--- src/rtl/fetch_splitter.sv ---
// rtl/fetch_splitter.sv - splits 2-slot fetch packets into single-instruction FIFO entries
module fetch_splitter #(
  parameter int PC_W    = 32,
  parameter int ENTRY_W = 3*PC_W+1
) (
  input  logic               clk,
  input  logic               rst,
  input  logic               flush,
  input  logic               in_valid,
  output logic               in_ready,
  input  logic [PC_W-1:0]    in_pc,
  input  logic [PC_W-1:0]    in_inst0,
  input  logic [PC_W-1:0]    in_inst1,
  input  logic [1:0]         in_mask,
  input  logic               in_pred_taken,
  input  logic               in_pred_slot,
  input  logic [PC_W-1:0]    in_pred_target,
  input  logic               fifo_full,
  input  logic               fifo_stall,
  output logic               push_en,
  output logic [ENTRY_W-1:0] push_data,
  output logic               busy
);

  typedef enum logic [1:0] {IDLE, EMIT0, EMIT1} state_t;

  state_t            state_q, state_d;
  logic [PC_W-1:0]   pc_q, inst0_q, inst1_q, target_q;
  logic [1:0]        emask_q;
  logic              ptaken_q, pslot_q;

  logic [1:0]        cap_emask;
  logic              cap_ptaken;
  logic              emitting, last_fire, accept, slot;
  logic [PC_W-1:0]   entry_pc, entry_inst, entry_target;
  logic              entry_taken;

  // A taken branch in slot 0 kills slot 1; a prediction on a masked-off slot 1 is meaningless.
  always_comb begin
    cap_emask  = in_mask;
    cap_ptaken = in_pred_taken;
    if (in_pred_taken && !in_pred_slot)
      cap_emask[1] = 1'b0;
    if (in_pred_taken && in_pred_slot && !in_mask[1])
      cap_ptaken = 1'b0;
  end

  assign emitting  = (state_q == EMIT0) || (state_q == EMIT1);
  assign push_en   = emitting && !fifo_full && !flush;
  assign last_fire = push_en && ((state_q == EMIT1) || !emask_q[1]);
  assign in_ready  = !flush && !fifo_stall && ((state_q == IDLE) || last_fire);
  assign accept    = in_valid && in_ready;
  assign busy      = (state_q != IDLE);

  assign slot         = (state_q == EMIT1);
  assign entry_pc     = slot ? pc_q + PC_W'(4) : pc_q;
  assign entry_inst   = slot ? inst1_q : inst0_q;
  assign entry_taken  = ptaken_q && (pslot_q == slot);
  assign entry_target = entry_taken ? target_q : entry_pc + PC_W'(4);
  assign push_data    = push_en ? {entry_pc, entry_inst, entry_target, entry_taken}
                                : '0;

  always_comb begin
    state_d = state_q;
    if (flush) begin
      state_d = IDLE;
    end else if (accept) begin
      if (cap_emask[0])
        state_d = EMIT0;
      else if (cap_emask[1])
        state_d = EMIT1;
      else
        state_d = IDLE;
    end else if (push_en) begin
      if (state_q == EMIT0 && emask_q[1])
        state_d = EMIT1;
      else
        state_d = IDLE;
    end
  end

  always_ff @(posedge clk or negedge rst) begin
    if (!rst) begin
      state_q  <= IDLE;
      pc_q     <= '0;
      inst0_q  <= '0;
      inst1_q  <= '0;
      target_q <= '0;
      emask_q  <= '0;
      ptaken_q <= 1'b0;
      pslot_q  <= 1'b0;
    end else begin
      state_q <= state_d;
      if (accept) begin
        pc_q     <= in_pc;
        inst0_q  <= in_inst0;
        inst1_q  <= in_inst1;
        target_q <= in_pred_target;
        emask_q  <= cap_emask;
        ptaken_q <= cap_ptaken;
        pslot_q  <= in_pred_slot;
      end
    end
  end

endmodule

--- config.mk ---
export PLATFORM = asap7
export DESIGN_NAME = fetch_splitter
export DESIGN_NICKNAME = d
export VERILOG_FILES = /design/src/rtl/fetch_splitter.sv
export SDC_FILE = /design/constraint.sdc
export NUM_CORES = 1
export LEC_CHECK = 0
export BUFFER_PORTS_ARGS = -buffer_cell BUFx2_ASAP7_75t_R
export CORE_UTILIZATION = 35
export CORNER = TC
export CTS_CLUSTER_SIZE = 28
export DETAILED_ROUTE_END_ITERATION = 8
export PLACE_DENSITY_LB_ADDON = 0.2
export SYNTH_ARGS = -nofsm -noshare
export SYNTH_HDL_FRONTEND = slang
export SYNTH_SLANG_ARGS = --single-unit
export TNS_END_PERCENT = 30
--- constraint.sdc ---
# times in ps, capacitances in fF
create_clock -name clk -period 515 [get_ports clk]
set_clock_uncertainty 10 [all_clocks]
set_input_delay 51.5 -clock clk [delete_from_list [all_inputs] [get_ports clk]]
set_output_delay 51.5 -clock clk [all_outputs]
set_load 3 [all_outputs]
* Yosys cells after proc, flatten, opt, wreduce, memory -nomap -nowiden
Cells that the tools add are included.
Word-level totals: register bits 134, bits in latches 0, memory bits (writable) 0, ROM bits 0, bits of input ports 138, output and inout bits 100, logic and storage cells 48, memories 0
Operators by class: $add $sub $neg 2, multipliers 0, divide/modulo/power cells 0, order comparisons 0, equal/unequal tests 3, shift operators 0, multiplexer cells 12, bitwise gates (word level) 0, reductions and logical operators 23
Operator list (count):
- $mux 97 | 1
- $mux 32 | 3
- $add 32x3->32 const B | 2
- $mux 2 | 6
- $logic_and 1x1->1 | 11
- $logic_not 1->1 | 6
- $logic_or 1x1->1 | 3
- $reduce_bool 3->1 | 1
- $eq 2x1->1 const B | 1
- $eq 2x2->1 const B | 1
- $logic_not 2->1 | 1
- $mux 1 | 2
- $reduce_bool 2->1 | 1
- $eq 1x1->1 | 1

* Depth between registers and ports, before layout
Gate-level depths: netlist of run 1.
depth in word-level cells 10, gate-level depth with buffers 11, mapped depth without buffers 8

* Least setup slack after synthesis of run 1
Ideal clock, no wire load.
path type register to output, from register pc_q[7], to output port push_data[30], arrival 437.0 ps, data required time 453.5 ps, slack 16.5 ps, stages on the path, launching flop included 11, buffers on the path 2, cells stage by stage DFFASRHQNx1 -> OR3x1 -> BUFx3 -> OR2x2 -> BUFx6f -> OR4x1 -> OR5x1 -> XNOR2x1 -> OR5x1 -> OA211x2 -> AO32x1
Between the ends: longest elaborated chain between the ends 5
RTL lines:
- start: declaration | RTL line 28 | logic [PC_W-1:0] pc_q, inst0_q, inst1_q, target_q;
- start signal: assignment | RTL line 95 | pc_q <= in_pc;
- $add 32x3->32 | RTL line 56 | assign entry_pc = slot ? pc_q + PC_W'(4) : pc_q;
- $mux 32 * | RTL line 56
- $add 32x3->32 * | RTL line 59 | assign entry_target = entry_taken ? target_q : entry_pc + PC_W'(4);
- $mux 32 * | RTL line 59
- $mux 97 * | RTL line 60 | assign push_data = push_en ? {entry_pc, entry_inst, entry_target, entry_taken}
- end: declaration | RTL line 21 | output logic [ENTRY_W-1:0] push_data,
Every way passes the cells marked *; elsewhere a longest branch is shown, timed or not.

* Worst setup path after layout of run 1
from register pc_q[3], to output port push_data[32]
Same word-level chain as after synthesis.

==> flow_summary_export.csv, run 1 <==
group,metric,value,unit
finish,diodes,0,
worst_setup_path,worstSetupPathType,"reg2out",
clock_tree,cts_sinks,133,
worst_setup_path,r2r_cells,8,
drt,drt-vias-per-instance,6.54,
clock_tree,clk_latency,85,ps
placed_design,place.gp.congestion,0.553,
synth,synth_top_area_cell,"DFFASRHQNx1",
worst_hold_path,hold_class,"in2reg",
timing,max_slew_margin,28.8,%
timing,rsz0062_at_grt,"true",
clock_tree,path_clk_slew,17,ps
status,violations,"setup timing",
synth,synthCells,874,
placed_design,dpl_worst_slack,2.64,ps
timing,setup_slack,-72.8,ps
run,maxCapViolCount,0,
worst_setup_path,cp.required,454,ps
worst_hold_path,hold_path_depth,4,
drt,drcViolationCount,0,
global_routing,grt_max_degree,74,
worst_setup_path,cp-startpoint,"pc_q[3]$_DFFE_PN0P_",
floorplanning,num_rows,68,
clock_tree,htreeDepth,4,
finish,n_fill_cell,1873,
timing,setup_viol,23,
drt,drt_pre_antenna_iters,4,
power_and_ir_drop,p_per_area,5780,nW/um^2
timing,fin_crit_sh,114,%
finish,design_area,174,um^2
synth,seq_area_frac_synth,42.1,%
clock_tree,cts_buffers,17,
worst_setup_path,end_kind,"output port",
timing,finalCriticalPeriod,588,ps
clock_tree,clk_path_buf_depth,2,
finish,syn2layout_area_growth,45.2,%
finish,drive_gt1_share,49.6,%
placed_design,dp_hpwl,2.47,mm
timing,slew_viol_final,0,
synth,avgSynthCellArea,0.137,um^2
global_routing,m4_usage,3.58,%
placed_design,place_area,146,um^2
synth,synth_area,120,um^2
synth,yosys-top-cells-area,"DFFASRHQNx1, AO21x1, NOR2x1, OA211x2, XNOR2x2",
finish,fin_nets,1646,
power_and_ir_drop,leakage,140,nW
drt,ant_nets,0,
power_and_ir_drop,finalPower,0.00101,W
worst_setup_path,regToRegStartpoint,"state_q[0]$_DFFE_PN0P_",
drt,wl,3.44,mm
power_and_ir_drop,ir_drop,2110,uV
drt,routedWlPerCell,2.08,um
floorplanning,die_height,20.5,um
drt,dr.first_iter.drc_count,261,
floorplanning,die_w,20.5,um
worst_setup_path,cp.arrival,526,ps
timing,worst_slew_pin_slew,228,ps
synth,ys_warn_count,1,
global_routing,grt_pass1_vias,10131,
clock_tree,cts_tree,"done",
global_routing,grtUsagem2,22.9,%
floorplanning,start_util,35.3,%
timing,finalHoldViolations,0,
global_routing,grtUsagem3,19.6,%
timing,max_clock_freq,1700,MHz
clock_tree,root_buffer,"BUFx4",
worst_setup_path,cp_max_fo,6,
floorplanning,core-area,339,um^2
global_routing,grt_pass1_wl,5.19,mm
floorplanning,ios,238,
worst_hold_path,hold_start,"in_inst0[30]",
global_routing,grt_use_total,9.89,%
placed_design,portBuffers,237,
synth,ys_ff_latch,133,
synth,synth_top_area_share,42.1,%
global_routing,grt.busiest_layer,"M2",
global_routing,grt_overflow,0,
drt,vias,10841,
synth,yosys.cell_types.count,29,
worst_setup_path,worstSetupStartpointType,"flip-flop",
floorplanning,dieArea,420,um^2
status,outcome,"finished, violations left",
-- per-stage QoR --
stage	TNS [ps]	std cells	hold slack, ps	utilization [%]
after floorplan	0	1006	20.3	-
after global placement	0	1359	59.5	43.2
after detailed placement	0	1359	59.7	43.2
after CTS	-1147	1637	0.0605	50.7
after global routing	-1415	1657	0.201	51.3
final	-1010	1657	4.29	51.3
-- area by class of cell --
type / count / area [um^2] / share of cell area [%]
clock buffer: 18 / 3.57 / 2.05
clock inverter: 14 / 3.02 / 1.73
inverter: 56 / 2.46 / 1.42
multi-input combinational: 613 / 61.6 / 35.4
sequential: 133 / 50.4 / 29.0
tap: 136 / 3.97 / 2.28
tie: 133 / 5.82 / 3.34
timing repair buffer: 554 / 43.1 / 24.8
-- final timing paths --
| kind | end | slack (ps) |
|---|---|---|
| hold / removal | inst0_q[30]$_DFFE_PN0P_ | 4 |
| setup / recovery | push_data[32] | -73 |
| hold reg to reg | inst0_q[20]$_DFFE_PN0P_ | 59 |
| setup reg to reg | inst0_q[4]$_DFFE_PN0P_ | 137 |
| max in group asynchronous | inst1_q[10]$_DFFE_PN0P_ | 359 |
| min in group asynchronous | target_q[16]$_DFFE_PN0P_ | 11 |
-- power by group --
| group | switching (W) | leakage [nW] | internal [W] | total [W] |
|---|---|---|---|---|
| combinational | 0.000147 | 110 | 0.000170 | 0.000317 |
| clock | 0.000153 | 7.36 | 0.000163 | 0.000316 |
| sequential | 0.0000447 | 22.6 | 0.000328 | 0.000373 |
-- cells in the final DEF, fill, tap and decap left out, types with 17 or more instances in the layout --
cell type / count
TIEHIx1: 133
BUFx10: 17
OA211x2: 56
OR4x1: 19
AO21x1: 140
AND2x2: 27
XOR2x2: 18
OR2x2: 17
INVx1: 55
OR3x1: 29
AND3x1: 55
NOR2x1: 99
BUFx6f: 23
DFFASRHQNx1: 133
XNOR2x2: 34
BUFx3: 65
BUFx2: 464
NAND2x1: 60
-- cell usage after synthesis, drive strengths merged --
library cell / number
AND2: 27
AND3: 55
AND4: 7
AND5: 4
AO21: 140
AO22: 1
AO32: 2
AOI21: 8
BUF: 71
DFFASRHQN: 133
INV: 56
NAND2: 60
NOR2: 100
NOR3: 3
OA21: 9
OA211: 56
OA31: 5
OAI21: 6
OR2: 17
OR3: 29
OR4: 19
OR5: 11
TIEHI: 1
XNOR2: 36
XOR2: 18
-- critical path, cell delays in order, from the launching register on --
cell	delay, ps
DFFASRHQNx1	62
OR3x1	37
OR4x1	52
BUFx6f	29
OR4x1	40
XNOR2x2	30
OR4x1	45
OR4x1	47
BUFx3	26
OA31x2	25
OA31x2	26
BUFx6f	19
-- layer usage --
layer	up-vias	wire [um]
M7	-	0
M6	0	0
M5	0	109
M4	101	377
M3	647	1640
M2	5980	1310
M1	4113	-
-- sequential cells by signal (all words and copies together), names as in the netlist --
signal,count
target_q,32
ptaken_q,1
state_q,2
inst0_q,32
pc_q,32
pslot_q,1
emask_q,1
inst1_q,32
-- cells by family after synthesis --
group / after synthesis / synth area share [%]
AND/OR/NAND/NOR: 332 / 25.1
XOR/XNOR: 54 / 7.25
other: 1 / 0.0365
AO/OA/AOI/OAI: 227 / 19.0
buffers and inverters: 127 / 6.53
flip-flops: 133 / 42.1
-- repair_timing --
item                       4_1_cts  5_1_grt
setup endpoints to repair       23       33
hold endpoints to repair       180       17
resized for setup               30       13
pin swaps                       36       15
cloned                           1        0
setup buffers                    9        5
hold buffers                   236       15
Note: power is estimated with default switching activity, not from simulation.
==> inputs of run 2 (changes only) <==
--- a/config.mk
+++ b/config.mk
@@ -8,8 +8,10 @@
 export BUFFER_PORTS_ARGS = -buffer_cell BUFx2_ASAP7_75t_R
 export CORE_UTILIZATION = 35
 export CORNER = TC
+export CTS_CLUSTER_DIAMETER = 25
 export CTS_CLUSTER_SIZE = 28
 export DETAILED_ROUTE_END_ITERATION = 8
+export HOLD_SLACK_MARGIN = 15.0
 export PLACE_DENSITY_LB_ADDON = 0.2
 export SYNTH_ARGS = -nofsm -noshare
 export SYNTH_HDL_FRONTEND = slang
==> run 2 against run 1 <==
Fmax decreased by 0.17%. Flip-flop and latch count unchanged. Largest cell class unchanged. Highest routed layer unchanged. The flow still finishes with violations (setup timing). Global-route usage up 0.17 points.
==> flow_summary_export.csv, run 2 (synthesized netlist as in run 1, its figures left out) <==
group,metric,value,unit
drt,drt-vias-per-instance,6.37,
floorplanning,die_w,20.5,um
global_routing,grt_overflow,0,
finish,fin_nets,1762,
floorplanning,core-area,339,um^2
timing,max_clock_freq,1700,MHz
drt,vias,11288,
worst_setup_path,cp.required,454,ps
worst_setup_path,cpPeakStageDelay,62,ps
global_routing,grt_use_total,10.1,%
status,outcome,"finished, violations left",
finish,post-route-util,53.8,%
worst_setup_path,crit_buf_inv,3,
placed_design,dp_hpwl,2.47,mm
finish,multi_input_comb_area,61.6,um^2
power_and_ir_drop,finalPower,0.00105,W
status,violations,"setup timing",
clock_tree,clk_latency,86,ps
finish,ff_latch_area,50.4,um^2
drt,dr.first_iter.drc_count,303,
finish,mostFrequentLayoutCell,"BUFx2",
worst_setup_path,cp-endpoint,"push_data[32]",
floorplanning,die_height,20.5,um
floorplanning,start_util,35.3,%
clock_tree,cts_tree,"done",
clock_tree,clk_path_buf_depth,2,
timing,max_slew_margin,31.5,%
floorplanning,dieArea,420,um^2
timing,setup_slack,-73.8,ps
worst_setup_path,regToRegStartpoint,"state_q[0]$_DFFE_PN0P_",
worst_hold_path,hold_class,"in2reg",
clock_tree,htreeDepth,4,
drt,routedWlPerCell,1.98,um
power_and_ir_drop,ir_drop,2120,uV
global_routing,grt_max_degree,74,
worst_setup_path,path_cells,"OR3x1 > OR4x1 > BUFx6f > OR4x1 > XNOR2x2 > OR4x1 > OR4x1 > BUFx3 > OA31x2 > OA31x2 > BUFx6f",
drt,drcViolationCount,0,
drt,drt_pre_antenna_iters,3,
worst_setup_path,rrSetupSlack,118,ps
worst_setup_path,cpMaxStageDelayCell,"DFFASRHQNx1",
placed_design,portBuffers,237,
global_routing,grt_pass1_wl,5.28,mm
timing,slew_viol_final,0,
timing,fin_crit_sh,114,%
worst_setup_path,end_kind,"output port",
timing,setup_viol,23,
timing,worst_slew_pin_slew,219,ps
worst_setup_path,path_delay_family,"simple AND/OR/NAND/NOR gates",
floorplanning,ios,238,
worst_setup_path,r2r_cells,9,
timing,finalHoldViolations,0,
timing,rsz0062_at_grt,"true",
power_and_ir_drop,p_per_area,5760,nW/um^2
timing,finalCriticalPeriod,589,ps
finish,final_cell_mix,"BUFx2, AO21x1, DFFASRHQNx1, TIEHIx1, NOR2x1",
finish,diodes,0,
finish,drive_gt1_share,53.2,%
finish,n_fill_cell,1909,
clock_tree,path_clk_slew,17,ps
worst_setup_path,worstSetupPathType,"reg2out",
worst_setup_path,worstSetupStartpointType,"flip-flop",
finish,syn2layout_area_growth,52.2,%
global_routing,grt_pass1_vias,10376,
drt,ant_nets,0,
run,maxCapViolCount,0,
worst_setup_path,cp_common_cell,"OR4x1",
floorplanning,num_rows,68,
power_and_ir_drop,leakage,149,nW
placed_design,place.gp.congestion,0.553,
clock_tree,root_buffer,"BUFx4",
drt,wl,3.51,mm
worst_setup_path,cp.arrival,527,ps
worst_hold_path,hold_start,"in_valid",
clock_tree,cts_buffers,17,
worst_setup_path,cp.depth,11,
worst_setup_path,r2r-end,"target_q[10]$_DFFE_PN0P_",
worst_setup_path,cp_max_fo,6,
worst_setup_path,cp-startpoint,"pc_q[3]$_DFFE_PN0P_",
clock_tree,cts_sinks,133,
-- run 2: cell types whose count changed in the layout (fill, tap and decap cells not counted), sizes merged --
cell,delta
BUF,+116
-- run 2: power breakdown --
part	leakage [nW]	internal, W	switching [W]	total [W]
Sequential	22.6	0.000328	0.0000451	0.000373
Combinational	119	0.000203	0.000158	0.000362
Clock	7.36	0.000163	0.000154	0.000317
-- run 2: tightest hold or removal path, stage by stage --
cell,delay [ps]
BUFx2,31
AND3x1,25
AO21x1,17
-- run 2: layout make-up --
cell class,instances,area share [%]
tie cells,133,3.19
repair buffers,670,28.3
inverters,56,1.35
clock inverters,14,1.65
flip-flops and latches,133,27.6
clock buffers,18,1.96
multi-input cells,613,33.8
well taps,136,2.17
-- run 2: how the worst min path moves through the flow --
stage / endpoint / slack [ps] / cells past startpoint
final: target_q[21]$_DFFE_PN0P_ / 19 / 3
after detailed placement: inst0_q[29]$_DFFE_PN0P_ / 60 / 2
after floorplan: emask_q[1]$_DFFE_PN0P_ / 20 / 0
after CTS: inst0_q[19]$_DFFE_PN0P_ / -17 / 3
after global placement: inst0_q[24]$_DFFE_PN0P_ / 60 / 2
after global routing: target_q[21]$_DFFE_PN0P_ / 15 / 3
-- run 2: layer usage --
metal | track usage (%) | up-vias | routed length [um]
M1 | - | 4345 | -
M2 | 23.0 | 6166 | 1340
M3 | 20.0 | 676 | 1690
M4 | 3.80 | 101 | 379
M5 | 2.36 | 0 | 108
M6 | 0 | 0 | 0
M7 | 0 | - | 0
-- run 2: timing repair --
action,in CTS,in global routing
pin swaps,36,15
cloned,1,0
setup endpoints to repair,23,33
hold endpoints to repair,204,112
hold buffers,281,86
resized for setup,30,13
setup buffers,9,5
-- run 2: metrics by stage --
| stage | setup TNS (ps) | cells | hold WS, ps | cell area, um^2 | setup slack (ps) |
|---|---|---|---|---|---|
| after floorplan | 0 | 1006 | 20.3 | 126 | 16.5 |
| after global placement | 0 | 1359 | 59.5 | 146 | 6.35 |
| after detailed placement | 0 | 1359 | 59.7 | 146 | 2.64 |
| after CTS | -1147 | 1682 | -17.2 | 175 | -75.7 |
| after global routing | -1413 | 1773 | 15.2 | 182 | -87.8 |
| final | -1024 | 1773 | 19.4 | 182 | -73.8 |
==> inputs of run 3 (changes only) <==
--- a/config.mk
+++ b/config.mk
@@ -6,8 +6,10 @@
 export NUM_CORES = 1
 export LEC_CHECK = 0
 export BUFFER_PORTS_ARGS = -buffer_cell BUFx2_ASAP7_75t_R
+export CORE_ASPECT_RATIO = 0.75
 export CORE_UTILIZATION = 35
 export CORNER = TC
+export CTS_BUF_LIST = BUFx4_ASAP7_75t_R
 export CTS_CLUSTER_DIAMETER = 25
 export CTS_CLUSTER_SIZE = 28
 export DETAILED_ROUTE_END_ITERATION = 8
@@ -16,4 +18,4 @@
 export SYNTH_ARGS = -nofsm -noshare
 export SYNTH_HDL_FRONTEND = slang
 export SYNTH_SLANG_ARGS = --single-unit
-export TNS_END_PERCENT = 30
+export TNS_END_PERCENT = 1
==> run 3 against run 2 <==
The flow still finishes with violations (setup timing). Combinational power fell by 2%. Global-route usage is 0.099 points higher. Flip-flop and latch count stayed put. Via count barely moved. Fmax increased by 3.2%. Critical path depth shrank 2. Sequential power barely moved. Count of clock-buffer cells in the layout did not move. Worst hold slack better by 0.78 ps. Die area is 0.18% higher. Critical endpoint is now push_data[30]. Largest cell class unchanged.
==> flow_summary_export.csv, run 3 (synthesized netlist as in run 1, its figures left out) <==
group,metric,value,unit
finish,mostFrequentLayoutCell,"BUFx2",
drt,drt-vias-per-instance,6.49,
floorplanning,ios,238,
worst_setup_path,worstSetupPathType,"reg2out",
timing,worst_slew_pin_slew,286,ps
timing,setup_viol,19,
placed_design,dp.cells,1343,
drt,wl_m3,1.77,mm
drt,m2_length,1.34,mm
status,violations,"setup timing",
power_and_ir_drop,ir_drop,2090,uV
clock_tree,cts_sinks,133,
clock_tree,root_buffer,"BUFx4",
clock_tree,cts_buffers,17,
finish,fin_nets,1745,
floorplanning,dieArea,421,um^2
worst_setup_path,worstSetupStartpointType,"flip-flop",
drt,dr_wl_m4,356,um
floorplanning,die_height,18.0,um
placed_design,dp_hpwl,2.50,mm
finish,fin_cells,1738,
worst_setup_path,cp.arrival,509,ps
clock_tree,path_clk_slew,23,ps
power_and_ir_drop,leakage,141,nW
drt,drcViolationCount,0,
finish,final_cell_mix,"BUFx2, AO21x1, DFFASRHQNx1, TIEHIx1, NOR2x1",
worst_setup_path,end_kind,"output port",
clock_tree,clk_path_buf_depth,2,
worst_setup_path,cp.required,454,ps
timing,slew_viol_final,0,
finish,diodes,0,
drt,drt_pre_antenna_iters,4,
drt,routedWlPerCell,2.06,um
floorplanning,die_w,23.4,um
drt,wl,3.59,mm
timing,rsz0062_at_grt,"true",
floorplanning,start_util,35.3,%
floorplanning,core-area,340,um^2
status,outcome,"finished, violations left",
timing,finalHoldViolations,0,
placed_design,place_area,146,um^2
global_routing,grt_pass1_wl,5.37,mm
global_routing,grt_pass1_vias,10407,
finish,syn2layout_area_growth,47.5,%
power_and_ir_drop,p_per_area,5230,nW/um^2
global_routing,grt_max_degree,74,
placed_design,place.gp.congestion,0.568,
drt,dr.first_iter.drc_count,301,
timing,finalCriticalPeriod,571,ps
worst_setup_path,cp_max_fo,5,
floorplanning,num_rows,59,
worst_hold_path,hold_class,"in2reg",
clock_tree,clk_latency,79,ps
clock_tree,cts_tree,"done",
timing,setup_slack,-55.8,ps
run,maxCapViolCount,0,
placed_design,portBuffers,237,
global_routing,grt_overflow,0,
global_routing,grt_use_total,10.2,%
timing,max_slew_margin,10.5,%
finish,design_area,177,um^2
timing,max_clock_freq,1750,MHz
clock_tree,htreeDepth,4,
drt,vias,11281,
timing,fin_crit_sh,111,%
drt,ant_nets,0,
timing,fin_tns_setup,-687,ps
finish,drive_gt1_share,52.8,%
## run 3: timing repair
| action | in CTS | in global routing |
|---|---|---|
| pin swaps | 22 | 11 |
| cloned | 1 | 0 |
| gates resized for setup | 28 | 4 |
| setup endpoints to repair | 24 | 34 |
| setup buffers | 5 | 2 |
| hold buffers | 277 | 78 |
| endpoints found under the hold margin | 172 | 46 |
## run 3: per-layer routing
| metal | part of all wire, % | GRT usage [%] |
|---|---|---|
| M7 | 0 | 0 |
| M6 | 0 | 0 |
| M5 | 3.4 | 2.30 |
| M4 | 9.9 | 4.00 |
| M3 | 49 | 20.7 |
| M2 | 37 | 22.7 |
## run 3: critical path, cell delays in order (launching register included)
cell and delay (ps):
DFFASRHQNx1 63, OR3x1 36, OR4x2 52, OR5x1 52, OR5x1 52, XNOR2x1 28
OR5x1 56, OA211x2 37, AO32x1 31, BUFx3 23
## run 3: final cells by class
cell class | instances | area [um^2]
fill | 1919 | 163
multi-input combinational | 614 | 61.9
sequential | 133 | 50.4
timing repair buffer | 652 | 49.6
tie | 133 | 5.82
tap | 118 | 3.44
inverter | 56 | 2.46
clock buffer | 18 | 1.84
clock inverter | 14 | 1.28
## run 3: where the power goes
part | internal, W | total [W] | switching [W]
registers | 0.000326 | 0.000373 | 0.0000468
logic | 0.000199 | 0.000355 | 0.000156
clock network | 0.0000732 | 0.000197 | 0.000123
total | 0.000598 | 0.000924 | 0.000326
## run 3: path summary, 6_finish.rpt
path / startpoint / to / slack [ps] / depth (start not counted)
max: pc_q[5]$_DFFE_PN0P_ / push_data[30] / -56 / 9
min: in_pred_target[17] / target_q[17]$_DFFE_PN0P_ / 20 / 4
max reg2reg: state_q[0]$_DFFE_PN0P_ / inst1_q[27]$_DFFE_PN0P_ / 110 / 9
min reg2reg: inst0_q[29]$_DFFE_PN0P_ / inst0_q[29]$_DFFE_PN0P_ / 59 / 2
max in group asynchronous: rst / inst0_q[27]$_DFFE_PN0P_ / 336 / 5
min in group asynchronous: rst / target_q[2]$_DFFE_PN0P_ / 27 / 4
## run 3: per-stage QoR
stage	worst slack (ps)	hold slack, ps	power (W)	utilization [%]
after floorplan	16.5	20.3	0.000590	-
after global placement	1.11	59.5	0.000657	43.0
after detailed placement	-0.171	59.5	0.000658	43.0
after CTS	-61.3	-11.3	0.000916	50.3
after global routing	-73.1	15.9	0.000959	52.0
final	-55.8	20.2	0.000924	52.0
